### src/rtl/mem_port_arbiter.sv
// Arbitrates the single memory port between instruction fetch and MEM-stage data access,
// with a bounded data run while a fetch is pending and an access timeout.
module mem_port_arbiter #(
    parameter int MAX_D_RUN = 4,
    parameter int TIMEOUT   = 255,
    parameter int TW        = 8
) (
    input  logic        clk,
    input  logic        rst_n,
    input  logic        if_req,
    input  logic        d_req,
    input  logic        d_we,
    input  logic        mem_ready,
    input  logic [31:0] mem_rdata,
    output logic        mem_req,
    output logic        mem_we,
    output logic        addr_sel,
    output logic        if_done,
    output logic [31:0] if_rdata,
    output logic        d_done,
    output logic [31:0] d_rdata,
    output logic        err,
    output logic        pipe_stall
);

    localparam int RW = $clog2(MAX_D_RUN + 1);

    typedef enum logic [1:0] {
        IDLE,
        IF_ACC,
        D_ACC
    } state_t;

    state_t        state, state_nxt;
    logic [RW-1:0] run_cnt, run_cnt_nxt;
    logic [TW-1:0] wait_cnt, wait_cnt_nxt;
    logic          mem_req_nxt, mem_we_nxt, addr_sel_nxt;
    logic          if_done_nxt, d_done_nxt, err_nxt;
    logic [31:0]   if_rdata_nxt, d_rdata_nxt;
    logic          if_m, d_m, d_win, timed_out;

    // A requester completing this cycle is ignored so it has one cycle to drop req.
    assign if_m      = if_req & ~if_done;
    assign d_m       = d_req & ~d_done;
    assign d_win     = d_m & ((run_cnt < RW'(MAX_D_RUN)) | ~if_m);
    assign timed_out = (TIMEOUT != 0) && (wait_cnt == TW'(TIMEOUT - 1));

    assign pipe_stall = (if_req & ~if_done) | (d_req & ~d_done);

    always_ff @(posedge clk or negedge rst_n) begin
        if (!rst_n) begin
            state    <= IDLE;
            run_cnt  <= '0;
            wait_cnt <= '0;
            mem_req  <= 1'b0;
            mem_we   <= 1'b0;
            addr_sel <= 1'b0;
            if_done  <= 1'b0;
            d_done   <= 1'b0;
            err      <= 1'b0;
            if_rdata <= '0;
            d_rdata  <= '0;
        end else begin
            state    <= state_nxt;
            run_cnt  <= run_cnt_nxt;
            wait_cnt <= wait_cnt_nxt;
            mem_req  <= mem_req_nxt;
            mem_we   <= mem_we_nxt;
            addr_sel <= addr_sel_nxt;
            if_done  <= if_done_nxt;
            d_done   <= d_done_nxt;
            err      <= err_nxt;
            if_rdata <= if_rdata_nxt;
            d_rdata  <= d_rdata_nxt;
        end
    end

    always_comb begin
        state_nxt    = state;
        run_cnt_nxt  = run_cnt;
        wait_cnt_nxt = wait_cnt;
        mem_req_nxt  = mem_req;
        mem_we_nxt   = mem_we;
        addr_sel_nxt = addr_sel;
        if_done_nxt  = 1'b0;
        d_done_nxt   = 1'b0;
        err_nxt      = 1'b0;
        if_rdata_nxt = if_rdata;
        d_rdata_nxt  = d_rdata;

        case (state)
            IDLE: begin
                if (d_win) begin
                    state_nxt    = D_ACC;
                    mem_req_nxt  = 1'b1;
                    addr_sel_nxt = 1'b1;
                    mem_we_nxt   = d_we;
                    wait_cnt_nxt = '0;
                    if (if_req) begin
                        if (run_cnt != RW'(MAX_D_RUN)) begin
                            run_cnt_nxt = run_cnt + RW'(1);
                        end
                    end else begin
                        run_cnt_nxt = '0;
                    end
                end else if (if_m) begin
                    state_nxt    = IF_ACC;
                    mem_req_nxt  = 1'b1;
                    addr_sel_nxt = 1'b0;
                    mem_we_nxt   = 1'b0;
                    wait_cnt_nxt = '0;
                    run_cnt_nxt  = '0;
                end
            end

            IF_ACC, D_ACC: begin
                if (mem_ready || timed_out) begin
                    state_nxt    = IDLE;
                    mem_req_nxt  = 1'b0;
                    mem_we_nxt   = 1'b0;
                    addr_sel_nxt = 1'b0;
                    err_nxt      = ~mem_ready;
                    if (state == IF_ACC) begin
                        if_done_nxt = 1'b1;
                        if (mem_ready) begin
                            if_rdata_nxt = mem_rdata;
                        end
                    end else begin
                        d_done_nxt = 1'b1;
                        if (mem_ready && !mem_we) begin
                            d_rdata_nxt = mem_rdata;
                        end
                    end
                end else begin
                    wait_cnt_nxt = wait_cnt + TW'(1);
                end
            end

            default: begin
                state_nxt = IDLE;
            end
        endcase
    end

endmodule

### config.mk
export PLATFORM = ihp-sg13g2
export DESIGN_NAME = mem_port_arbiter
export DESIGN_NICKNAME = d
export VERILOG_FILES = /design/src/rtl/mem_port_arbiter.sv
export SDC_FILE = /design/constraint.sdc
export NUM_CORES = 1
export LEC_CHECK = 0
export BUFFER_PORTS_ARGS = -buffer_cell sg13g2_buf_4
export CAP_MARGIN = 30
export CORE_MARGIN = 20
export CORE_UTILIZATION = 25
export CTS_CLUSTER_SIZE = 8
export DETAILED_ROUTE_END_ITERATION = 12
export PLACE_DENSITY_LB_ADDON = 0.3
export RECOVER_POWER = 25
export SYNTH_ARGS = -nofsm -noshare
export SYNTH_HDL_FRONTEND = slang
export SYNTH_SLANG_ARGS = --single-unit
### constraint.sdc
create_clock -name clk -period 0.9 [get_ports clk]
set_input_delay 0.09 -clock clk [delete_from_list [all_inputs] [get_ports clk]]
set_output_delay 0.09 -clock clk [all_outputs]
set_load 0.01 [all_outputs]
# Yosys cells after proc, flatten, opt, wreduce, memory -nomap -nowiden
# Cells that the tools add are included.
[word_totals]
reg_bits = 83
in_bits = 38
output_inout_bits = 71
[op_classes]
add_sub_neg = 2
magnitude_cmp = 1
n_eq_ne = 8
mux = 29
n_bitwise = 10
n_reduce_logical = 13
[ops]
columns = ["cell", "n"]
rows = [
  ["2-to-1 mux 8 bit", 3],
  ["one-hot mux 8 bit (2 select lines)", 1],
  ["2-to-1 mux 1 bit", 14],
  ["2-to-1 mux 3 bit", 4],
  ["AND reduction 3 bit", 3],
  ["adder 8 x 1 -> 8 bit (second input constant)", 1],
  ["equality test 8 bit (second input constant)", 1],
  ["AND reduction 4 bit", 2],
  ["2-to-1 mux 2 bit", 3],
  ["inequality test 3 bit (second input constant)", 2],
  ["one-hot mux 1 bit (2 select lines)", 3],
  ["inverter 1 bit", 5],
  ["inequality test 2 bit (second input constant)", 2],
  ["one-hot mux 2 bit (2 select lines)", 1],
  ["nonzero test 2 bit", 2],
  ["adder 3 x 1 -> 3 bit (second input constant)", 1],
  ["bitwise AND 1 bit", 3],
  ["less-than comparator 3 bit (second input constant)", 1],
  ["inequality test 3 x 2 -> 1 bit (second input constant)", 1],
  ["equality test 2 x 1 -> 1 bit (second input constant)", 1],
  ["equality test 2 bit (second input constant)", 1],
  ["zero test 2 bit", 1],
  ["OR 1 bit", 2],
  ["AND reduction 2 bit", 1],
  ["4 further kinds", 4],
]

# Logic depth before layout (Yosys ltp)
# Gate-level depths: netlist of the first run.
[logic_depth]
word_depth = 7
mapped_depth = 7
ltp_nobuf = 5

# Worst setup path before layout of the first run
# OpenSTA, ideal clock, no wires.
[synth_timing]
path_kind = "reg-to-reg"
startpoint = "register wait_cnt[2]"
endpoint = "register addr_sel"
setup_time_ns = 0.122
arrival_time_ns = 0.865
required_time_ns = 0.778
slack_ns = -0.087
stages_incl_launch_ff = 6
synth_period_minus_slack_ns = 0.987
cell_sequence = "dfrbpq_1 > nand4_1 > nor4_2 > nor2_2 > a221oi_1 > o21ai_1"
[synth_between]
elab_chain_cells = 4
[synth_rtl]
columns = ["item", "line_no", "text"]
rows = [
  ["start: declaration", "36", "logic [TW-1:0] wait_cnt, wait_cnt_nxt;"],
  ["start signal: assignment", "66", "wait_cnt <= wait_cnt_nxt;"],
  ["equality test 8 bit", "46", "assign timed_out = (TIMEOUT != 0) && (wait_cnt == TW'(TIMEOUT - 1));"],
  ["logical OR 1 bit", "117", "if (mem_ready || timed_out) begin"],
  ["inequality test 2 bit (no line)", "n/a", ""],
  ["AND reduction 3 bit (no line)", "n/a", ""],
  ["end signal: assignment", "69", "addr_sel <= addr_sel_nxt;"],
  ["end: declaration", "17", "output logic addr_sel,"],
]
# Every way passes these cells.
# A chain may end at the register's enable or synchronous reset.

# Final worst setup path of the first run
[layout_timing]
startpoint = "register state[0]"
endpoint = "register d_rdata[20]"
[layout_between]
elab_chain_cells = 3
[layout_rtl]
columns = ["item", "line_no", "text"]
rows = [
  ["start: declaration", "34", "state_t state, state_nxt;"],
  ["start signal: assignment", "64", "state <= state_nxt;"],
  ["equality test 2 x 1 -> 1 bit / equality test 2 bit (equally long branches)", "91, 123", ""],
  ["OR reduction 2 bit / inverter 1 bit (equally long branches)", "n/a", ""],
  ["AND reduction 4 bit (no line) *", "n/a", ""],
  ["end signal: assignment", "74", "d_rdata <= d_rdata_nxt;"],
  ["end: declaration", "21", "output logic [31:0] d_rdata,"],
]
# Mark *: on every way between the ends. The rest lies on a longest branch, timed or not.

==> impl_results.md, run 1 <==
* Status: complete, but fails checks
* Failing checks: max-fanout violations, negative setup slack
* Vias in the first global route at just under 3000
* DRC at 0
* Core ar. at around 24000 um^2
* Leakage power at 0.943 uW
* Routed length on Metal4 at 58 um
* RSZ-0062 raised after global routing: yes
* Area share of the largest cell type after synthesis at 0.657
* WL final at 14300 um
* Hold crit path type: in -> reg
* Yosys cell types at 24
* Cell Rows at 40
* Chip Width at 197 um
* First-pass GRT wire length at roughly 21000 um
* Synth Cell Area at 6190 um^2
* Post-route clock period utilization at 1.12
* # setup viols final at between 70 and 80
* Wire length on Metal3 at 6180 um
* Mapped Cells at 253
* Ant. Diodes at 0
* CP Launch Type: register
* Least-Margin Pin Slew at 0.226 ns
* Clock tree from TritonCTS: built
* Reg2reg setup slack at -0.11 ns
* Initial DRC Count at 94
* WL per Instance at 28.0 um
* Slew headroom at 0.910
* PD cells at 1670 nW/um^2
* Pint at 13500 uW
* Num Clock Sinks at 83
* Critical path class: reg -> reg
* Share of cells above drive strength 1 at 0.363
* Largest net degree at the start of global routing at 17
* Fin util at 0.438
* Initial Util at 0.261
* Clock Tree Buf Depth at 2
* Most common cell after layout, fill and taps aside: buf_4
* Max-Cap Viols at 0
* Max Fclk at approximately 990 MHz
* CP endpoint kind: register
* CTS Buf Count at 17
* Die Height at 197 um
* Clk pwr share at 0.230
* Setup ws final at -0.110 ns
* Max-slew violations at 0
* Minimum clock period at 1.01 ns
* Initial antenna violation count at 0
* R2r endpoint: d_rdata[20]
* Area Growth Syn to Fin at 67.9%
* Vias per cell at 5.19
* Metal2 Routed Length at 8100 um
* H-tree levels at 4
* Inst Count DP at 422
* Sw Pwr at around 3800 uW
* Final net count at 539
* Clk slew on worst S/H paths at 0.03 ns
* Final ANT Viol Nets at 0
* GPL Wtd Cong at 0.526
* GRT Total Usage at 0.0501
* I/O pin total at between 100 and 150
* GRT Residual Overflow at 0
* Hold Path End: mem_we
* R2r startpoint: state[0]
* Area contributors post-synth: dfrbpq_1, mux2_1, o21ai_1, nand2_1, buf_2
* Skew-Pair Late Insertion Delay at 0.31 ns
* R2R depth at 7
* Sw Share at 0.222
* Critical path peak fanout at 7
* DR vias at 2659
* Die ar. at between 30000 and 40000 um^2
* Final Hold Viols at 0
* Setup crit start: state[0]
* Worst slack, placed at -0.149 ns
* Yosys reg bits at 83
* Worst path required time at 1.07 ns
* IO Port Bufs at 108
* Critical Path AT at between 1 and 1.5 ns
* Post-synthesis sequential area ratio at 0.657
* Sequential Power Share at 0.458
* Average cell area after synthesis at 24.4 um^2
* Hold wc startpoint: d_we
* Pre-antenna DRT Iters at 4
* Tap cells at 0
* Root Buffer: buf_8
* Hold Crit Depth at 4
* Synth Warn # at 1
* Most frequent cells in the layout: buf_4, dfrbpq_1, buf_1, mux2_1, dlygate4sd3_1
* Max-fanout violation count at 1
* Combinational Power Share at 0.312
* Leading area contributor after synthesis: dfrbpq_1
* Post-DP HPWL at 10200 um
* Max Clock Skew at approximately 0.011 ns
* Maximum VDD drop at 0.0245 V
* Net count of the mapped netlist at 291
* Finished Layout Cells at 512
==> metal layers <==
metal   global-route usage  share of wire  vias to the layer above
Metal5                   0              0                        -
Metal4                   0         0.0040                        0
Metal3              0.0786           0.43                       19
Metal2               0.127           0.57                     1182
Metal1                   -              -                     1458
==> worst max-delay path, cell delays in order (launching register included) <==
cell and delay (ns):
dfrbpq_2 0.22, buf_8 0.09, inv_4 0.02, nand4_1 0.10, buf_2 0.14, buf_16 0.10
buf_8 0.07, mux2_1 0.14
==> final cells by class <==
| class | instances | area [um^2] |
|---|---|---|
| Sequential cell | 83 | 4070 |
| Clock buffer | 17 | 749 |
| Multi-Input combinational cell | 148 | 2070 |
| Clock inverter | 13 | 70.8 |
| Inverter | 10 | 61.7 |
| Timing Repair Buffer | 241 | 3360 |
| Fill cell | 1349 | 13300 |
==> cells in the mapped netlist (all sizes together) <==
master	n
xor2	3
dfrbpq	83
nand3	5
nor2b	6
buf	12
a22oi	2
nor4	2
nor3	7
nand4	2
nand2b	5
o21ai	12
a21o	1
a21oi	6
a221oi	3
or2	2
inv	10
mux2	64
nand2	14
xnor2	3
nor2	11
==> stage by stage <==
stage | hold slack (ns) | instance area (um^2) | TNS [ns] | power, uW
3_3_place_gp | 0.287 | 8280 | -6.01 | 12500
2_1_floorplan | 0.149 | 6210 | -0.0904 | 9750
3_5_place_dp | 0.288 | 8280 | -6.42 | 12500
6_report | 0.0541 | 10400 | -4.83 | 17300
4_1_cts | 0.000121 | 10100 | -2.03 | 17200
5_1_grt | 0.0478 | 10400 | -7.67 | 18100
==> kinds of logic after synthesis <==
family / after synthesis / share of synthesized area
xor gates and xnor gates: 6 / 0.0141
muxes: 64 / 0.188
AOI/OAI and AO/OA: 24 / 0.0390
DFF: 83 / 0.657
and+or+nand+nor: 54 / 0.0754
buffers and inverters: 22 / 0.0264
==> power by group through the flow <==
stage          registers [uW]  clock network (uW)  logic [uW]
2_1_floorplan            8050                   0        1690
3_3_place_gp             7940                   0        4540
3_5_place_dp             7960                   0        4560
4_1_cts                  7920                4070        5170
5_1_grt                  8070                4230        5820
6_report                 7920                3980        5400
==> worst max path at each step <==
stage	to	slack, ns	depth (start not counted)
after global routing	addr_sel	-0.20	5
after detailed placement	d_rdata[28]	-0.15	4
final	d_rdata[20]	-0.11	7
after CTS	addr_sel	-0.1	5
after floorplan	addr_sel	-0.05	5
after global placement	d_rdata[30]	-0.15	4
==> repair_timing <==
item / 4_1_cts / 5_1_grt
hold buffers: 32 / 0
endpoints found under the hold margin: 64 / 0
setup buffers: 23 / 9
gates resized for setup: 38 / 30
setup endpoints to repair: 76 / 81
pin swaps: 9 / 15
==> state kept, by name, indices dropped and copies added, names as in the netlist <==
register  flops
mem_req       1
mem_we        1
wait_cnt      8
addr_sel      1
run_cnt       3
d_rdata      32
if_done       1
if_rdata     32
state         2
d_done        1
err           1
Power figures use the tool's default switching activity.
==> run 2, diff against run 1 <==
--- a/config.mk
+++ b/config.mk
@@ -5,6 +5,7 @@
 export SDC_FILE = /design/constraint.sdc
 export NUM_CORES = 1
 export LEC_CHECK = 0
+export ABC_AREA = 1
 export BUFFER_PORTS_ARGS = -buffer_cell sg13g2_buf_4
 export CAP_MARGIN = 30
 export CORE_MARGIN = 20
==> run 2 against run 1 <==
  * The flow still finishes with violations (max-fanout violations, negative setup slack)
  * Flip-flop and latch count unchanged
  * Non-clock buffer count grew 3
  * Count of clock-buffer cells in the layout did not move
  * Cell count grew 20%
  * First-iteration DRC count rose by 38%
  * Worst setup slack gained 0.051 ns
  * Sequential power is 3.3% lower
  * Maximum frequency rose by 5.3%
  * Register-to-register slack better by 0.05 ns
  * Utilization fell by 0.68 points
  * Final area rose by 1.8%
  * Clock power is 1% lower
  * Highest routed layer is now Metal5
==> impl_results.md, run 2 <==
* Status: complete, but fails checks
* Failing checks: max-fanout violations, negative setup slack
* Die ar. at roughly 40000 um^2
* Area Growth Syn to Fin at 67.7%
* Yosys cell types at 22
* First-pass GRT wire length at 22300 um
* Max-fanout violation count at 1
* Die Height at 199 um
* CP Launch Type: register
* WL per Instance at around 25 um
* Area contributors post-synth: dfrbpq_1, o21ai_1, nand2_1, inv_1, nand3_1
* Maximum VDD drop at 0.0152 V
* R2r startpoint: state[1]
* WL final at roughly 15000 um
* GRT Residual Overflow at 0
* Pre-antenna DRT Iters at 4
* Final net count at between 600 and 700
* Final Hold Viols at 0
* Max Clock Skew at 0.00283 ns
* Area share of the largest cell type after synthesis at 0.645
* Chip Width at 199 um
* Net count of the mapped netlist at 395
* Largest regs: d_rdata (32), if_rdata (32), wait_cnt (8)
* Initial DRC Count at 130
* Cell Rows at a little over 40
* Synth Warn # at 1
* PD cells at ~1600 nW/um^2
* Yosys reg bits at 83
* CP endpoint kind: register
* GPL Wtd Cong at between 0.5 and 0.6
* R2r endpoint: d_rdata[21]
* Most frequent cell after synthesis: dfrbpq_1
* Hold Path End: d_rdata[16]
* Clock Tree Buf Depth at 2
* Vias in the first global route at ~3200
* Largest net degree at the start of global routing at 17
* Inst Count DP at 520
* I/O pin total at 109
* Post-DP HPWL at 11400 um
* # setup viols final at 37
* Clock tree from TritonCTS: built
* Share of cells above drive strength 1 at 0.344
* Sw Pwr at roughly 4000 uW
* DR vias at 3095
* Dpl cell area at 8350 um^2
* Core ar. at approximately 25000 um^2
* Clk pwr share at 0.236
* Combinational Power Share at 0.305
* Mapped Cells at 357
* Pint at 12700 uW
* Num Clock Sinks at just over 80
* R2R depth at 7
* Initial antenna violation count at 0
* Leakage power at 0.977 uW
* DRC at 0
* Leading area contributor after synthesis: dfrbpq_1
* Hold crit path type: in -> reg
* Wire length on Metal3 at 6190 um
* Metal2 Routed Length at 8770 um
* Least-Margin Pin Slew at 0.195 ns
* Critical path class: reg -> reg
* Hold wc startpoint: mem_rdata[16]
* Post-route clock period utilization at 1.07
* Slew headroom at 0.922
* CTS Buf Count at 17
* Most common cell after layout, fill and taps aside: buf_4
* Ant. Diodes at 0
* GRT Total Usage at 0.0509
* RSZ-0062 raised after global routing: yes
* Skew-Pair Late Insertion Delay at 0.29 ns
* Max-slew violations at 0
* H-tree levels at 4
* Post-synthesis sequential area ratio at 0.645
* Setup ws final at -0.0592 ns
* Root Buffer: buf_8
* Hold Crit Depth at 3
* Sw Share at 0.239
* IO Port Bufs at 108
* Tap cells at 0
* Routed length on Metal4 at 137 um
* Max Fclk at ~1000 MHz
* Initial Util at 0.257
* Clk slew on worst S/H paths at 0.03 ns
* Reg2reg setup slack at -0.06 ns
* Synth Cell Area at 6310 um^2
* Max-Cap Viols at 0
* Critical Path AT at 1.11 ns
* Average cell area after synthesis at between 15 and 20 um^2
* Minimum clock period at 0.959 ns
* Final instance area at 10600 um^2
* Final ANT Viol Nets at 0
* Critical path peak fanout at 6
* Most frequent cells in the layout: buf_4, o21ai_1, dfrbpq_1, nand2_1, buf_1
* Vias per cell at between 5 and 6
* Synth top cells by count: dfrbpq_1, nand2_1, o21ai_1
* Ys flop type: dfrbpq_1
* Finished Layout Cells at 616
* Worst path required time at between 1 and 1.5 ns
* Sequential Power Share at 0.459
[run 2: worst max-delay path, cell delays in order, from the launching register on]
cell      delay (ns)
dfrbpq_2        0.20
inv_2           0.04
nor2_2          0.08
nand3_1         0.11
buf_2           0.11
buf_8           0.09
buf_8           0.08
o21ai_1         0.11
[run 2: final cells by class]
class,count,area [um^2]
repair buffers,244,3500
clock buffers,17,749
fillers,1459,14000
flip-flops and latches,83,4080
clock inverters,13,70.8
multi-input cells,207,1870
inverters,52,312
[run 2: kinds of logic (layout without fill, tap and decap cells)]
group	after synthesis	count (layout)	share of synthesized area
buffers and inverters	67	326	0.0694
AOI/OAI and AO/OA	81	81	0.119
and+or+nand+nor	121	121	0.155
xor gates and xnor gates	5	5	0.0115
DFF	83	83	0.645
[run 2: power groups by stage]
| stage | Sequential, uW | Clock [uW] | Combinational [uW] |
|---|---|---|---|
| detailed placement | 7680 | 0 | 4030 |
| global route | 7790 | 4160 | 5520 |
| finish | 7660 | 3930 | 5090 |
| global placement | 7690 | 0 | 3920 |
| floorplan | 7750 | 0 | 1370 |
| CTS | 7680 | 4010 | 4550 |
[run 2: repair_timing]
| action | CTS | global route |
|---|---|---|
| endpoints found under the hold margin | 59 | 0 |
| hold buffers | 32 | 0 |
| endpoints found under the setup margin | 58 | 79 |
| setup buffers | 25 | 12 |
| pin swaps | 9 | 20 |
| resized for setup | 34 | 54 |
[run 2: worst max-delay path by stage]
| stage | from | endpoint | slack, ns | depth (start not counted) |
|---|---|---|---|---|
| floorplan | wait_cnt[0] | wait_cnt[7] | 0.007 | 6 |
| detailed placement | state[1] | d_rdata[1] | -0.06 | 7 |
| finish | state[1] | d_rdata[21] | -0.06 | 7 |
| CTS | d_done | pipe_stall | -0.04 | 3 |
| global route | state[0] | wait_cnt[3] | -0.11 | 9 |
| global placement | state[1] | d_rdata[0] | -0.03 | 7 |
[run 2: stage by stage]
stage          total power [uW]  utilization  hold slack (ns)  TNS [ns]  worst slack (ns)
3_5_place_dp              11700        0.340            0.268     -1.12           -0.0612
4_1_cts                   16200        0.410          0.00491    -0.323           -0.0434
3_3_place_gp              11600        0.340            0.264    -0.123           -0.0277
2_1_floorplan              9110            -            0.187         0           0.00709
6_report                  16700        0.431         0.000604    -0.657           -0.0592
5_1_grt                   17500        0.431          0.00517     -4.27            -0.111
[run 2: metal layers]
layer   GRT usage  part of all wire  up-vias
Metal1          -                 -     1712
Metal5          0           0.00013        -
Metal4          0            0.0091        2
Metal3     0.0782              0.41       41
Metal2      0.131              0.58     1340
==> run 3, diff against run 2 <==
--- a/config.mk
+++ b/config.mk
@@ -13,7 +13,6 @@
 export CTS_CLUSTER_SIZE = 8
 export DETAILED_ROUTE_END_ITERATION = 12
 export PLACE_DENSITY_LB_ADDON = 0.3
-export RECOVER_POWER = 25
 export SYNTH_ARGS = -nofsm -noshare
 export SYNTH_HDL_FRONTEND = slang
 export SYNTH_SLANG_ARGS = --single-unit
==> constraint.sdc (replaced) <==
create_clock -name clk -period 1.05 [get_ports clk]
set_input_delay 0.105 -clock clk [delete_from_list [all_inputs] [get_ports clk]]
set_output_delay 0.105 -clock clk [all_outputs]
set_load 0.01 [all_outputs]
==> run 3 against run 2 <==
  * First-iteration DRC count fell by 25%
  * Worst setup slack improved by 0.12 ns
  * The flow finishes with violations (max-fanout violations)
  * Sequential power fell by 15%
  * Power is 20% lower
  * Final area fell by 9.8%
  * Via count decreased by 5.5%
  * Utilization down 4.2 points
==> impl_results.md, run 3 (synthesis results as in run 2) <==
* Final ANT Viol Nets at 0
* Num Clock Sinks at 83
* I/O pin total at 109
* Final hold slack at about 0.017 ns
* IO Port Bufs at 108
* DR vias at 2926
* R2R depth at 10
* GRT Residual Overflow at 0
* WL per Instance at 24.5 um
* Critical path peak fanout at 5
* Max-Cap Viols at 0
* Metal2 Routed Length at 7450 um
* Reg2reg setup slack at 0.06 ns
* Largest net degree at the start of global routing at 17
* Die Height at 199 um
* Share of cells above drive strength 1 at 0.299
* Register area at 4070 um^2
* Final net count at 592
* Power, Total at 13300 uW
* Post-route clock period utilization at 0.941
* Worst path most repeated cell: nand2_2
* Routed length on Metal4 at 95 um
* Chip Width at between 150 and 200 um
* DRC at 0
* Pre-antenna DRT Iters at 4
* Final-layout fill cell count at between 1500 and 2000
* WP buf/inv at 3
* Critical Path AT at 1.15 ns
* Vias in the first global route at 3172
* Least-Margin Pin Slew at approximately 0.23 ns
* Tap cells at 0
* Vias per cell at ~5.2
* GRT Total Usage at 0.0478
* Die ar. at 39500 um^2
* CP endpoint kind: register
* Slew headroom at 0.909
* Area Growth Syn to Fin at 51.3%
* Clk slew on worst S/H paths at around 0.030 ns
* Leakage power at between 1 and 1.5 uW
* Cell Rows at 41
* Worst path required time at ~1.2 ns
* Most frequent cells in the layout: buf_4, nand2_1, dfrbpq_1, o21ai_1, inv_1
* Skew-Pair Late Insertion Delay at 0.29 ns
* Wire length on Metal3 at 6290 um
* Area of the multi-input gates at ~1800 um^2
* Slowest stage delay, CP at 0.21 ns
* Post-DP HPWL at 10900 um
* Max Fclk at 1010 MHz
* R2r endpoint: wait_cnt[0]
* Status: complete, but fails checks
* Most common cell after layout, fill and taps aside: buf_4
* Max-fanout violation count at 1
* H-tree levels at 4
* Critical path class: reg -> reg
* Crit path max-delay family: simple AND/OR/NAND/NOR gates
* Initial Util at 0.257
* R2r startpoint: wait_cnt[0]
* Largest regs: d_rdata (32), if_rdata (32), wait_cnt (8)
* Clock tree from TritonCTS: built
* Max-slew violations at 0
* Initial antenna violation count at 0
* WL final at 13800 um
* # setup viols final at 0
* RSZ-0062 raised after global routing: yes
* Initial DRC Count at slightly below 100
* Worst path cell trace: inv_4 > nand2_1 > nor3_2 > nand2_2 > nand2_2 > nand2_2 > buf_2 > inv_4 > nor2_2 > a21oi_1
* PD cells at roughly 1400 nW/um^2
* Failing checks: max-fanout violations
* CTS Buf Count at 17
* Ant. Diodes at 0
* GPL Wtd Cong at 0.535
* Minimum clock period at 0.988 ns
* Slowest stage cell, crit path: dfrbpq_2
* Maximum VDD drop at 0.0139 V
* First-pass GRT wire length at 21200 um
* Clock Tree Buf Depth at 2
* Max Clock Skew at 0.00442 ns
* Core ar. at 24500 um^2
* Final Hold Viols at 0
* Root Buffer: buf_8
* Hold crit path type: in -> async
* CP Launch Type: register
## run 3: changes by cell type in the layout (fill, tap and decap cells not counted), moves of 10 or more
cell / delta
buf_1: -25
buf_16: -10
nand2_1: +12
nand2_2: -12
buf_8: -12
## run 3: metrics by stage
stage	instance area (um^2)	util	TNS (ns)	std cells	setup WS [ns]
finish	9540	0.388	0	565	0.0616
global route	9540	0.388	-0.0474	565	-0.0406
CTS	9450	0.385	0	558	0.0111
detailed placement	8160	0.332	0	498	0.0219
global placement	8160	0.332	0	498	0.0798
floorplan	6310	-	0	357	0.157
## run 3: area by class of cell
class	instances	area share
clock buffers	17	0.0786
clock inverters	13	0.00742
inverters	52	0.0316
multi-input cells	207	0.189
flip-flops and latches	83	0.427
repair buffers	193	0.266
## run 3: where the power goes
part / internal, uW / switching [uW]
Sequential: 6030 / 502
Combinational: 1820 / 1590
Clock: 2310 / 1050
## run 3: how the worst max path moves through the flow
stage                     slack (ns)  cells after the start          end        start
after floorplan                 0.16                      6  wait_cnt[7]  wait_cnt[0]
final                           0.06                     10  wait_cnt[0]  wait_cnt[0]
after global routing           -0.04                     10  wait_cnt[0]  wait_cnt[0]
after detailed placement        0.02                      8  wait_cnt[3]        d_req
after CTS                       0.01                      6  d_rdata[21]     state[1]
after global placement          0.08                      6  d_rdata[21]     state[1]
## run 3: worst reg2reg max path: stages, from the launching register on
cell and delay, ns:
dfrbpq_2 0.21, inv_4 0.04, nand2_1 0.07, nor3_2 0.09, nand2_2 0.08, nand2_2 0.04
nand2_2 0.08, buf_2 0.11, inv_4 0.03, nor2_2 0.03, a21oi_1 0.08
## run 3: layer usage
layer | share of wire | GRT usage | up-vias
Metal2 | 0.54 | 0.117 | 1299
Metal4 | 0.0069 | 0 | 0
Metal5 | 0 | 0 | -
Metal3 | 0.45 | 0.0787 | 22
Metal1 | - | - | 1605
## run 3: timing repair
| action | CTS | global route |
|---|---|---|
| hold buffers | 28 | 0 |
| pin swaps | 1 | 3 |
| endpoints found under the setup margin | 1 | 26 |
| setup buffers | 2 | 7 |
| hold endpoints to repair | 44 | 0 |
| gates resized for setup | 0 | 8 |
